===== config.mk =====
export PLATFORM = asap7
export DESIGN_NAME = hub75_scan_driver
export DESIGN_NICKNAME = d
export VERILOG_FILES = /design/src/rtl/hub75_scan_driver.sv
export SDC_FILE = /design/constraint.sdc
export NUM_CORES = 1
export LEC_CHECK = 0
export ABC_CLOCK_PERIOD_IN_PS = 653
export BUFFER_PORTS_ARGS = -buffer_cell BUFx4_ASAP7_75t_R
export CORE_MARGIN = 0.5
export CORE_UTILIZATION = 59
export CORNER = WC
export CTS_CLUSTER_DIAMETER = 30
export CTS_CLUSTER_SIZE = 10
export DETAILED_ROUTE_END_ITERATION = 8
export PLACE_DENSITY = 0.82
export SLEW_MARGIN = 10
export SYNTH_ARGS = -nofsm -noshare
export SYNTH_HDL_FRONTEND = slang
export SYNTH_SLANG_ARGS = --single-unit

===== constraint.sdc =====
# times in ps, capacitances in fF
create_clock -name clk -period 653 [get_ports clk]
set_clock_uncertainty 5 [all_clocks]
set_input_delay 97.95 -clock clk [delete_from_list [all_inputs] [get_ports clk]]
set_output_delay 97.95 -clock clk [all_outputs]
set_load 1 [all_outputs]

===== src/rtl/hub75_scan_driver.sv =====
// HUB75 LED panel scan driver: shifts one row pair, latches it, then shows it for ON_TICKS ticks.
// Optional macro HUB75_BRIGHTNESS_EN adds an 8-bit brightness input that shortens the OE window.
module hub75_scan_driver #(
  parameter int COLS     = 64,
  parameter int ROW_BITS = 5,
  parameter int CLK_DIV  = 27,
  parameter int ON_TICKS = 256
) (
  input  logic                      clk,
  input  logic                      rst,
  input  logic                      enable,
  output logic [ROW_BITS-1:0]       pix_row,
  output logic [$clog2(COLS)-1:0]   pix_col,
  input  logic [2:0]                pix_rgb_top,
  input  logic [2:0]                pix_rgb_bot,
`ifdef HUB75_BRIGHTNESS_EN
  input  logic [7:0]                brightness,
`endif
  output logic                      H75_R1,
  output logic                      H75_G1,
  output logic                      H75_B1,
  output logic                      H75_R2,
  output logic                      H75_G2,
  output logic                      H75_B2,
  output logic                      H75_Clk,
  output logic                      H75_Lat,
  output logic                      H75_OE,
  output logic                      H75_A,
  output logic                      H75_B,
  output logic                      H75_C,
  output logic                      H75_D,
  output logic                      H75_E,
  output logic                      frame_start
);

  localparam int CW  = $clog2(COLS);
  localparam int DW  = $clog2(CLK_DIV);
  localparam int OW  = $clog2(ON_TICKS + 1);
  localparam int RB5 = (ROW_BITS < 5) ? ROW_BITS : 5;

  localparam logic [DW-1:0]       DivLast = DW'(CLK_DIV - 1);
  localparam logic [DW-1:0]       DivOne  = DW'(1);
  localparam logic [CW-1:0]       ColLast = CW'(COLS - 1);
  localparam logic [CW-1:0]       ColOne  = CW'(1);
  localparam logic [OW-1:0]       OnLast  = OW'(ON_TICKS - 1);
  localparam logic [OW-1:0]       OnOne   = OW'(1);
  localparam logic [ROW_BITS-1:0] RowOne  = ROW_BITS'(1);

  typedef enum logic [2:0] {
    StIdle, StShiftLo, StShiftHi, StBlank, StLatch, StUnlatch, StDisplay
  } state_e;

  state_e              r_state;
  logic [DW-1:0]       r_div;
  logic [CW-1:0]       r_col;
  logic [ROW_BITS-1:0] r_row;
  logic [OW-1:0]       r_on;
  logic                r_started;
  logic                w_tick;
  logic [ROW_BITS-1:0] w_row_next;
  logic [CW-1:0]       w_col_next;
  logic [OW-1:0]       w_on_next;
  logic [4:0]          w_row_ext;

  assign w_tick     = (r_div == DivLast);
  assign w_row_next = r_row + RowOne;
  assign w_col_next = r_col + ColOne;
  assign w_on_next  = r_on + OnOne;

  // Address lines beyond ROW_BITS stay low.
  always_comb begin
    w_row_ext = '0;
    for (int i = 0; i < RB5; i++) w_row_ext[i] = r_row[i];
  end

`ifdef HUB75_BRIGHTNESS_EN
  logic [OW-1:0] r_bright;
  logic [OW-1:0] w_bmin;
  assign w_bmin = (32'(brightness) < ON_TICKS) ? OW'(brightness) : OW'(ON_TICKS);
`endif

  always_ff @(posedge clk) begin
    if (rst) begin
      r_div <= '0;
    end else if (w_tick) begin
      r_div <= '0;
    end else begin
      r_div <= r_div + DivOne;
    end
  end

  // The pixel address always leads the panel by one shift slot, so the
  // memory has a full tick to settle before the SHIFT_LO sample.
  always_ff @(posedge clk) begin
    if (rst) begin
      r_state     <= StIdle;
      r_col       <= '0;
      r_row       <= '0;
      r_on        <= '0;
      r_started   <= 1'b0;
      pix_row     <= '0;
      pix_col     <= '0;
      H75_R1      <= 1'b0;
      H75_G1      <= 1'b0;
      H75_B1      <= 1'b0;
      H75_R2      <= 1'b0;
      H75_G2      <= 1'b0;
      H75_B2      <= 1'b0;
      H75_Clk     <= 1'b0;
      H75_Lat     <= 1'b0;
      H75_OE      <= 1'b1;
      {H75_E, H75_D, H75_C, H75_B, H75_A} <= '0;
      frame_start <= 1'b0;
`ifdef HUB75_BRIGHTNESS_EN
      r_bright    <= '0;
`endif
    end else begin
      frame_start <= 1'b0;
      if (w_tick) begin
        unique case (r_state)
          StIdle: begin
            if (enable) begin
              r_state   <= StShiftLo;
              r_started <= 1'b1;
              if (!r_started) frame_start <= 1'b1;
              H75_Clk   <= 1'b0;
              {H75_B1, H75_G1, H75_R1} <= pix_rgb_top;
              {H75_B2, H75_G2, H75_R2} <= pix_rgb_bot;
            end
          end
          StShiftLo: begin
            r_state <= StShiftHi;
            H75_Clk <= 1'b1;
            pix_col <= (r_col == ColLast) ? '0 : w_col_next;
          end
          StShiftHi: begin
            H75_Clk <= 1'b0;
            if (r_col != ColLast) begin
              r_state <= StShiftLo;
              r_col   <= w_col_next;
              {H75_B1, H75_G1, H75_R1} <= pix_rgb_top;
              {H75_B2, H75_G2, H75_R2} <= pix_rgb_bot;
            end else begin
              r_state <= StBlank;
              H75_OE  <= 1'b1;
            end
          end
          StBlank: begin
            r_state <= StLatch;
            H75_Lat <= 1'b1;
          end
          StLatch: begin
            r_state <= StUnlatch;
            H75_Lat <= 1'b0;
            {H75_E, H75_D, H75_C, H75_B, H75_A} <= w_row_ext;
          end
          StUnlatch: begin
            r_state <= StDisplay;
            r_on    <= '0;
            pix_row <= w_row_next;
`ifdef HUB75_BRIGHTNESS_EN
            r_bright <= w_bmin;
            H75_OE   <= (w_bmin == '0);
`else
            H75_OE   <= 1'b0;
`endif
          end
          StDisplay: begin
            if (r_on == OnLast) begin
              H75_OE <= 1'b1;
              r_row  <= w_row_next;
              r_col  <= '0;
              if (w_row_next == '0) frame_start <= 1'b1;
              if (enable) begin
                r_state <= StShiftLo;
                H75_Clk <= 1'b0;
                {H75_B1, H75_G1, H75_R1} <= pix_rgb_top;
                {H75_B2, H75_G2, H75_R2} <= pix_rgb_bot;
              end else begin
                r_state <= StIdle;
              end
            end else begin
              r_on <= w_on_next;
`ifdef HUB75_BRIGHTNESS_EN
              H75_OE <= !(w_on_next < r_bright);
`endif
            end
          end
          default: r_state <= StIdle;
        endcase
      end
    end
  end

endmodule

Word-level counts from Yosys, hierarchy flattened
Cells that the tools add are included.

Equal/unequal tests: 15. Bitwise operators: 1. Mux-type cells: 47. Add/sub/neg operators: 4. Reductions and logical operators: 22.

Operators with widths (count): $mux 1 (27); $pmux 1 s3 (7); $pmux 3 s7 (1); $mux 6 (3); $pmux 9 s2 (1); $reduce_and 3->1 (5); $pmux 6 s2 (1); $reduce_and 4->1 (3); $add 5x1->5 const B (2); $ne 2x2->1 const B (5); $add 9x1->9 const B (1); $eq 3x3->1 const B (3); $eq 9x8->1 const B (1); $mux 9 (1); $reduce_and 2->1 (4); $add 6x1->6 const B (1); $eq 3x2->1 const B (2); $eq 6x6->1 const B (1); $mux 3 (2); $ne 6x6->1 const B (1); $reduce_bool 2->1 (3); $reduce_bool 3->1 (2); $eq 5x5->1 const B (1); $logic_not 5->1 (1); other kinds (8) (10).

Flip-flop bits (word level): 55. Bits of input ports: 9. Word-level logic and storage cells: 112.

Logic depth before layout (Yosys ltp)
Gate-level depths: netlist (run 1).

Depth in word-level cells: 5. Depth in mapped cells: 9.

Worst setup path after synthesis (run 1)
OpenSTA, ideal clock, no wires.

Kind: register to register. From: register r_on[3]. To: register r_col[0]. Path slack: 132.9 ps. Period minus slack after synthesis: 520.1 ps. Setup time: 28.3 ps. Stages on the path, launching flop included: 8. Required time: 619.7 ps. Buffers on the path: 2. Data arrival time: 486.8 ps. Cell sequence: DFFHQNx1 > OR5x1 > OR5x1 > BUFx6f > AOI21x1 > BUFx6f > AND5x2 > AO21x2.

Cells in the longest elaborated chain, start to end: 3.

Ends and longest elaborated chain: from (decl) (line 57) `logic [OW-1:0] r_on;`; from (signal assigned) (line 183) `r_on <= w_on_next;`; $eq 9x8->1 (line 169) `if (r_on == OnLast) begin`; $ne 2x2->1 (no source line); $reduce_and 4->1 (no source line); to (signal assigned) (line 140) `r_col <= w_col_next;`; to (decl) (line 55) `logic [CW-1:0] r_col;`.

No other way between the ends. A chain may end at the register's enable or synchronous reset.

Final worst setup path (run 1)
Ends and elaborated chain as after synthesis.

==> results of run 1 <==
==> power groups by stage <==
stage	logic, uW	clock network (uW)	registers [uW]
3_3_place_gp	5.40	0	82.9
4_1_cts	5.46	43.2	79.7
5_1_grt	5.70	45.0	79.8
2_1_floorplan	4.27	0	82.6
3_5_place_dp	5.43	0	82.9
6_report	5.45	42.8	79.7
==> layer usage <==
| layer | track usage, % | vias up | share of wire [%] |
|---|---|---|---|
| M4 | 2.55 | 20 | 9.0 |
| M3 | 18.1 | 144 | 48 |
| M2 | 23.3 | 1508 | 41 |
| M7 | 0 | - | 0 |
| M5 | 1.93 | 0 | 1.9 |
| M1 | - | 1134 | - |
| M6 | 0 | 0 | 0 |
==> logic make-up (layout without fill, tap and decap cells) <==
logic type	Yosys count	in the layout	synth area share (%)
flip-flops	55	55	38.1
AO/OA/AOI/OAI	86	86	22.0
adder cells (fa/ha/maj)	1	1	0.312
AND/OR/NAND/NOR	96	96	21.8
buffers and inverters	89	89	12.8
XOR/XNOR	13	13	4.96
==> area by class of cell <==
| type | instances | area, um^2 | share of cell area (%) |
|---|---|---|---|
| clock buffer | 6 | 0.802 | 1.78 |
| sequential | 55 | 16.0 | 35.6 |
| tap | 62 | 1.81 | 4.01 |
| timing repair buffer | 39 | 3.83 | 8.51 |
| inverter | 43 | 1.88 | 4.17 |
| multi-input combinational | 196 | 20.6 | 45.8 |
| clock inverter | 1 | 0.0729 | 0.162 |
==> flip-flops by register name (all words and copies together), names as in the netlist, 3 cells and up <==
register,cells
r_on,9
pix_col,6
r_div,5
r_col,6
r_state,3
r_row,5
pix_row,5
==> cell usage in the layout, fill, tap and decap left out, types with 9 or more instances in the layout <==
master	n
OR3x1	14
OA21x2	9
AND3x1	14
XOR2x2	13
BUFx2	10
AO21x1	28
OR4x1	11
OA211x2	25
AOI21x1	16
NOR2x1	9
NAND2x1	20
DFFHQNx1	55
AND2x2	9
INVx1	43
BUFx4	34
==> metrics by stage <==
step / instance area (um^2) / std cells
floorplan: 42.0 / 340
global placement: 44.2 / 395
detailed placement: 44.2 / 395
CTS: 45.1 / 402
global route: 45.1 / 402
finish: 45.1 / 402
==> worst min-delay path by stage <==
stage | endpoint | slack, ps | cells past startpoint
after global routing | H75_B1$_SDFFE_PP0P_ | 45 | 2
after CTS | r_on[7]$_SDFFE_PP0P_ | 49 | 2
after global placement | r_started$_SDFFE_PP0P_ | 76 | 1
after floorplan | r_started$_SDFFE_PP0P_ | 75 | 1
after detailed placement | r_started$_SDFFE_PP0P_ | 77 | 1
final | r_on[0]$_SDFFE_PP0P_ | 49 | 2
==> critical path: cells and delay by family, from the launching register on <==
family | cells | cell delay, ps
compound gates | 2 | 128
flops | 1 | 115
simple gates | 3 | 308
==> metrics, run 1 <==
first-pass GRT wire length 1090 um; htree depth 2; fmax 1720 MHz; post-synth cell types 27; DR WL/cell 1.61 um; Leak Pwr between 0.6 and 0.7 uW; vias per cell roughly 7.0; M2 Wirelength 267 um; Power Internal 99.9 uW; CTS hold repair buffers 0; yosys warns 1; largest cells by area after synthesis DFFHQNx1 (38%), BUFx2 (7.6%), OA211x2 (6.9%), AO21x1 (5.8%), XOR2x2 (5.0%); largest net degree at the start of global routing 24; Max-cap violations 0; Synth Instances 340; combinational power share 4.3%; slowest stage delay, CP roughly 120 ps; top_reg_cell synth DFFHQNx1; share of cells above drive strength 1 32.1%; Die Area 89.2 um^2; Num Clock Sinks 55; unrepaired setup endpoints after global routing no; asr flop ratio synth 0%; placed wire-length estimate 458 um; count leader, synth DFFHQNx1; Place WS approximately 91 ps; nets@finish 349; syn_area_per_cell about 0.12 um^2; worst reg2reg endpoint r_col[0]$_SDFFE_PP0P_; Setup CP Type reg -> reg; Layout area overhead 7.18%; clock power share 33.4%; Ports 35; 1st-iter DRT viols 74; Die Y 9.44 um; drt total wl 646 um; critical path, cell by cell OR5x1 > OR5x1 > AOI21x1 > AND5x2 > AO21x2; M3 wire len 307 um; fin util 64.3%; synth cell count leaders DFFHQNx1 (55), BUFx2 (44), INVx1 (43); Seq pwr share 62.3%; Setup crit end kind flop; clock buffer depth 2; worst reg2reg startpoint r_on[3]$_SDFFE_PP0P_; via total after detailed routing 2806; status completed; Setup crit start r_on[3]$_SDFFE_PP0P_; CTS Buf Count 5; post-CTS sizing 0; FF-to-FF setup slack 73 ps; GRT Total Usage 9.38%; Slew Viols, Final 0; Setup WS post-layout 73.2 ps; Final GP Congestion 0.529; Hold WS 48.6 ps; VDD IR max approximately 1.5 mV; r2r worst-path depth 5; period utilization 88.8%; startpoint of the worst hold path rst; Setup crit start kind flop; Core ar. 70.1 um^2; routed wl M4 58 um; Port Buffer Count 34; router iterations before antenna repair 2; Reg clk slew, reported paths 73 ps; Pwr Total 128 uW; DRC 0; vias in the first global route 2550; Pwr Density 2840 mW/mm^2; Clk Latency, worst-skew pair about 90 ps; Worst Setup EP r_col[0]$_SDFFE_PP0P_; total grt overflow 0; Worst Path Required roughly 720 ps; WP data arrival 643 ps; antenna cells 0; Starting Density around 60%; setup TNS 0 ps; P_sw 27.3 uW; # rows 31; Clock Tree Root BUFx2; most frequent CP cell OR5x1; critical path peak fanout 16; Seq/Total Area, Yosys 38.1%; die width approximately 9.4 um; worst hold path type in -> reg; syn nets 349; Worst Max-Slew Pin Slew 182 ps; Rel. slew slack 43.1%; crit path time final 580 ps; number of fill cells 365; Post-CTS Repair Setup Buffers 0; FF+latch count, synth 55; Mapped Area about 42 um^2; Synth top area share 38.1%; switch share a little over a fifth; antenna viol nets, final 0; final hold violations 0; crit path max-delay cell type OR5x1; area leader, netlist DFFHQNx1; CTS tree done; endpoints failing setup 0
Power figures use the tool's default switching activity.
==> run 2: changes to the inputs <==
- REMOVE_ABC_BUFFERS: unset -> 1
==> metrics, run 2 (synthesized netlist as in run 1, its figures left out) <==
status completed; Setup WS post-layout 89.0 ps (+15.8 ps); largest net degree at the start of global routing 24 (unchanged); Leak Pwr 0.664 uW (+0.81%); fin util 64.7% (+0.35 points); DR WL/cell 1.58 um (-1.8%); total grt overflow 0 (unchanged); Ports 35 (unchanged); crit path time final 564 ps (-15.8 ps); DP Cell Count 395 (unchanged); endpoints failing setup 0 (unchanged); Largest regs r_on (9), pix_col (6), r_col (6); drt total wl 636 um (-1.5%); Layout area overhead 7.77%; Reg clk slew, reported paths 73 ps (about the same); Setup crit start kind flop; clock power share 36.3% (+2.9 points); Max-cap violations 0 (unchanged); DRC 0 (unchanged); Core ar. 70.1 um^2 (unchanged); antenna cells 0 (unchanged); critical path peak fanout 17 (+1); period utilization 86.4% (-2.4 points); commonest non-fill, non-tap cell in the layout DFFHQNx1; Worst Path Required 715 ps (about the same); Final GP Congestion 0.529 (about the same); via total after detailed routing 2776 (-1.1%); routed wl M4 45 um (-22%); Hold Path End r_on[1]$_SDFFE_PP0P_; Die Y 9.44 um (unchanged); final hold violations 0 (unchanged); Setup CP Type reg -> reg; fmax 1770 MHz (+2.8%); unrepaired setup endpoints after global routing no; Power Internal 106 uW (+5.7%); CTS hold repair buffers 0 (unchanged); Starting Density 60.0% (unchanged); number of fill cells 383 (+4.9%); htree depth 2 (unchanged); worst reg2reg startpoint r_on[3]$_SDFFE_PP0P_; Min-Delay Path Depth 2 (unchanged); antenna viol nets, final 0 (unchanged); Slew Viols, Final 0 (unchanged); Die Area 89.2 um^2 (unchanged); switch share 20.5% (-0.87 points); combinational power share 4.1% (-0.2 points); worst reg2reg endpoint r_col[0]$_SDFFE_PP0P_; Pwr Density 2950 mW/mm^2 (+3.9%); Worst Max-Slew Pin Slew 162 ps (-20.2 ps); share of cells above drive strength 1 32.3% (+0.20 points); vias per cell 6.89 (-1.3%); Place WS 103 ps (+12.1 ps); Num Clock Sinks 55 (unchanged); P_sw 27.4 uW (+0.25%); Rel. slew slack 49.4% (+6.3 points); Post-CTS Repair Setup Buffers 0 (unchanged); Seq pwr share 59.6% (-2.7 points); FF-to-FF setup slack 89 ps (+16 ps); 1st-iter DRT viols 53 (-28%); die width 9.44 um (unchanged); vias in the first global route 2562 (+0.47%); WP data arrival 626 ps (-17 ps); CTS Buf Count 5 (unchanged); Hold WS 49.2 ps (+0.545 ps); VDD IR max 1.04 mV (-31%); Clock Tree Root BUFx2; r2r worst-path depth 6 (+1); CTS tree done; M3 wire len 324 um (+5.5%); GRT Total Usage 8.98% (-0.40 points); # rows 31 (unchanged); Port Buffer Count 34 (unchanged); most frequent cells in the layout DFFHQNx1 (55), INVx1 (43), BUFx4 (34), AO21x1 (28), OA211x2 (25); setup TNS 0 ps (unchanged); worst hold path type in -> reg; clock buffer depth 2 (unchanged); max reg flops 9 (unchanged); M2 Wirelength 249 um (-6.7%); router iterations before antenna repair 4 (+2); Top reg by flops r_on; non-filler instance count after layout 403 (+0.25%); Setup crit end kind flop; post-CTS sizing 0 (unchanged); startpoint of the worst hold path rst; nets@finish 349 (unchanged); first-pass GRT wire length 1060 um (-3.0%); placed wire-length estimate 456 um (-0.41%); Clk Latency, worst-skew pair 89 ps (about the same)
run 2: stage by stage:
step	instance area (um^2)	power (uW)
after floorplan	38.5	85.7
after global placement	44.2	88.4
after detailed placement	44.2	88.4
after CTS	45.3	134
after global routing	45.3	136
final	45.3	134
run 2: critical path, stage by stage (launching register included):
cell and delay [ps]:
DFFHQNx1 114, OR5x1 106, OR5x1 121, AOI21x1 28, BUFx2 72, AND5x2 72, AO21x2 26
run 2: cell type report:
type / count / area, um^2 / area share [%]
clock buffer: 8 / 1.08 / 2.38
timing repair buffer: 39 / 3.88 / 8.56
multi-input combinational: 196 / 20.6 / 45.5
tap: 62 / 1.81 / 3.99
inverter: 43 / 1.88 / 4.15
sequential: 55 / 16.0 / 35.4
run 2: routing by layer:
metal / global-route usage (%) / share of wire, %
M7: 0 / 0
M6: 0 / 0
M5: 1.93 / 2.5
M4: 2.18 / 7.1
M3: 18.4 / 51
M2: 21.0 / 39
run 2: power by group through the flow:
stage / Sequential [uW] / Combinational [uW] / Clock (uW)
after global placement: 82.9 / 5.47 / 0
after floorplan: 82.8 / 2.90 / 0
after CTS: 79.7 / 5.50 / 49.0
final: 79.7 / 5.50 / 48.5
after detailed placement: 82.9 / 5.49 / 0
after global routing: 79.8 / 5.79 / 50.5
run 2: worst max path at each step:
stage                          from                     to  cells past startpoint
2_1_floorplan  r_on[3]$_SDFFE_PP0P_  r_col[0]$_SDFFE_PP0P_                      5
3_3_place_gp   r_on[3]$_SDFFE_PP0P_  r_col[0]$_SDFFE_PP0P_                      6
3_5_place_dp   r_on[3]$_SDFFE_PP0P_  r_col[0]$_SDFFE_PP0P_                      6
4_1_cts        r_on[3]$_SDFFE_PP0P_  r_col[0]$_SDFFE_PP0P_                      6
5_1_grt        r_on[3]$_SDFFE_PP0P_  r_col[0]$_SDFFE_PP0P_                      6
6_report       r_on[3]$_SDFFE_PP0P_  r_col[0]$_SDFFE_PP0P_                      6
==> run 3: changes to the inputs <==
- PLACE_DENSITY: 0.82 -> 0.88
==> metrics, run 3 (synthesized netlist as in run 1, its figures left out) <==
status completed; r2r worst-path depth 6 (unchanged); Worst Max-Slew Pin Slew 221 ps (+58.7 ps); Min-Delay Path Depth 2 (unchanged); FF-to-FF setup slack 89 ps (about the same); M2 Wirelength 252 um (+1.2%); antenna cells 0 (unchanged); CTS Buf Count 5 (unchanged); nets@finish 349 (unchanged); total grt overflow 0 (unchanged); Power Internal 103 uW (-2.9%); htree depth 2 (unchanged); Rel. slew slack 31.0% (-18 points); worst reg2reg startpoint r_on[3]$_SDFFE_PP0P_; Port Buffer Count 34 (unchanged); vias in the first global route 2607 (+1.8%); WP data arrival 630 ps (+4 ps); Leak Pwr 0.661 uW (-0.41%); endpoints failing setup 0 (unchanged); Clk Latency, worst-skew pair 91 ps (+2 ps); Hold Path End H75_G2$_SDFFE_PP0P_; most frequent cells in the layout DFFHQNx1 (55), INVx1 (43), BUFx4 (34), AO21x1 (28), OA211x2 (25); Ports 35 (unchanged); Slew Viols, Final 0 (unchanged); DR WL/cell 1.60 um (+1.1%); clock power share 35.5% (-0.8 points); Reg clk slew, reported paths 82 ps (+9 ps); VDD IR max 1.13 mV (+8.3%); Post-CTS Repair Setup Buffers 0 (unchanged); critical path peak fanout 17 (unchanged); P_sw 28.8 uW (+5.3%); CTS tree done; Setup crit end kind flop; combinational power share 4.1% (about the same); GRT Total Usage 9.33% (+0.35 points); final hold violations 0 (unchanged); Setup crit start kind flop; worst reg2reg endpoint r_col[0]$_SDFFE_PP0P_; drt total wl 643 um (+1.1%); Layout area overhead 7.52%; die width 9.44 um (unchanged); Die Y 9.44 um (unchanged); Max-cap violations 0 (unchanged); Num Clock Sinks 55 (unchanged); routed wl M4 46 um (+2.2%); clock buffer depth 2 (unchanged); switch share 21.9% (+1.4 points); crit path time final 564 ps (-0.218 ps); via total after detailed routing 2770 (-0.22%); router iterations before antenna repair 4 (unchanged); Die Area 89.2 um^2 (unchanged); Clock Tree Root BUFx2; unrepaired setup endpoints after global routing no; largest net degree at the start of global routing 24 (unchanged); placed wire-length estimate 454 um (-0.57%); vias per cell 6.87 (-0.22%); period utilization 86.3% (about the same); first-pass GRT wire length 1100 um (+3.4%); commonest non-fill, non-tap cell in the layout DFFHQNx1; M3 wire len 325 um (+0.31%); post-CTS sizing 0 (unchanged); antenna viol nets, final 0 (unchanged); Hold WS 46.6 ps (-2.54 ps); Setup CP Type reg -> reg; max reg flops 9 (unchanged); setup TNS 0 ps (unchanged); Seq pwr share 60.4% (+0.8 points); worst hold path type in -> reg; fmax 1770 MHz (about the same); CTS hold repair buffers 0 (unchanged); Final GP Congestion 0.522 (-1.2%); Largest regs r_on (9), pix_col (6), r_col (6); Worst Path Required 719 ps (+4 ps); startpoint of the worst hold path pix_rgb_bot[1]; Starting Density 60.0% (unchanged); Top reg by flops r_on; Core ar. 70.1 um^2 (unchanged); share of cells above drive strength 1 32.3% (unchanged); Pwr Density 2920 mW/mm^2 (-1.0%); # rows 31 (unchanged); DRC 0 (unchanged); 1st-iter DRT viols 74 (+40%)
## run 3: cell count changes in the layout (fill, tap and decap cells not counted)
cell / previous run / this run
BUFx5: 1 / 0
INVx5: 0 / 1
BUFx10: 1 / 0
BUFx4f: 0 / 1
## run 3: layout make-up
class | count | area [um^2]
clock buffer | 7 | 0.919
clock inverter | 1 | 0.102
fill | 355 | 24.8
inverter | 43 | 1.88
multi-input combinational | 196 | 20.6
sequential | 55 | 16.0
tap | 62 | 1.81
timing repair buffer | 39 | 3.83
## run 3: power by group through the flow
stage | registers [uW] | logic (uW) | clock network [uW]
floorplan | 82.8 | 2.90 | 0
global placement | 82.9 | 5.41 | 0
detailed placement | 82.9 | 5.45 | 0
CTS | 79.7 | 5.46 | 47.0
global route | 79.8 | 5.70 | 48.7
finish | 79.7 | 5.46 | 46.8
## run 3: worst max-delay path: stages, from the launching register on
cell and delay (ps):
DFFHQNx1 116, OR5x1 106, OR5x1 120, AOI21x1 27
BUFx2 70, AND5x2 72, AO21x2 28
## run 3: per-layer routing
metal	share of wire, %	up-vias	global-route usage, %
M1	-	1135	-
M2	39	1463	21.7
M3	51	142	18.7
M4	7.2	30	2.55
M5	2.8	0	2.51
M6	0	0	0
M7	0	-	0
## run 3: worst max path at each step
stage / start / to / slack [ps] / cells past startpoint
2_1_floorplan: r_on[3]$_SDFFE_PP0P_ / r_col[0]$_SDFFE_PP0P_ / 117 / 5
4_1_cts: r_on[3]$_SDFFE_PP0P_ / r_col[0]$_SDFFE_PP0P_ / 90 / 6
5_1_grt: r_on[3]$_SDFFE_PP0P_ / r_col[0]$_SDFFE_PP0P_ / 78 / 6
3_5_place_dp: r_on[3]$_SDFFE_PP0P_ / r_col[0]$_SDFFE_PP0P_ / 103 / 6
3_3_place_gp: r_on[3]$_SDFFE_PP0P_ / r_col[0]$_SDFFE_PP0P_ / 112 / 6
6_report: r_on[3]$_SDFFE_PP0P_ / r_col[0]$_SDFFE_PP0P_ / 89 / 6
## run 3: stage by stage
step	worst slack (ps)	instances	instance area (um^2)	total power, uW	utilization, %
2_1_floorplan	117	294	38.5	85.7	-
3_3_place_gp	112	395	44.2	88.3	63.1
3_5_place_dp	103	395	44.2	88.4	63.1
4_1_cts	90.1	403	45.2	132	64.5
5_1_grt	77.6	403	45.2	134	64.5
6_report	89.2	403	45.2	132	64.5
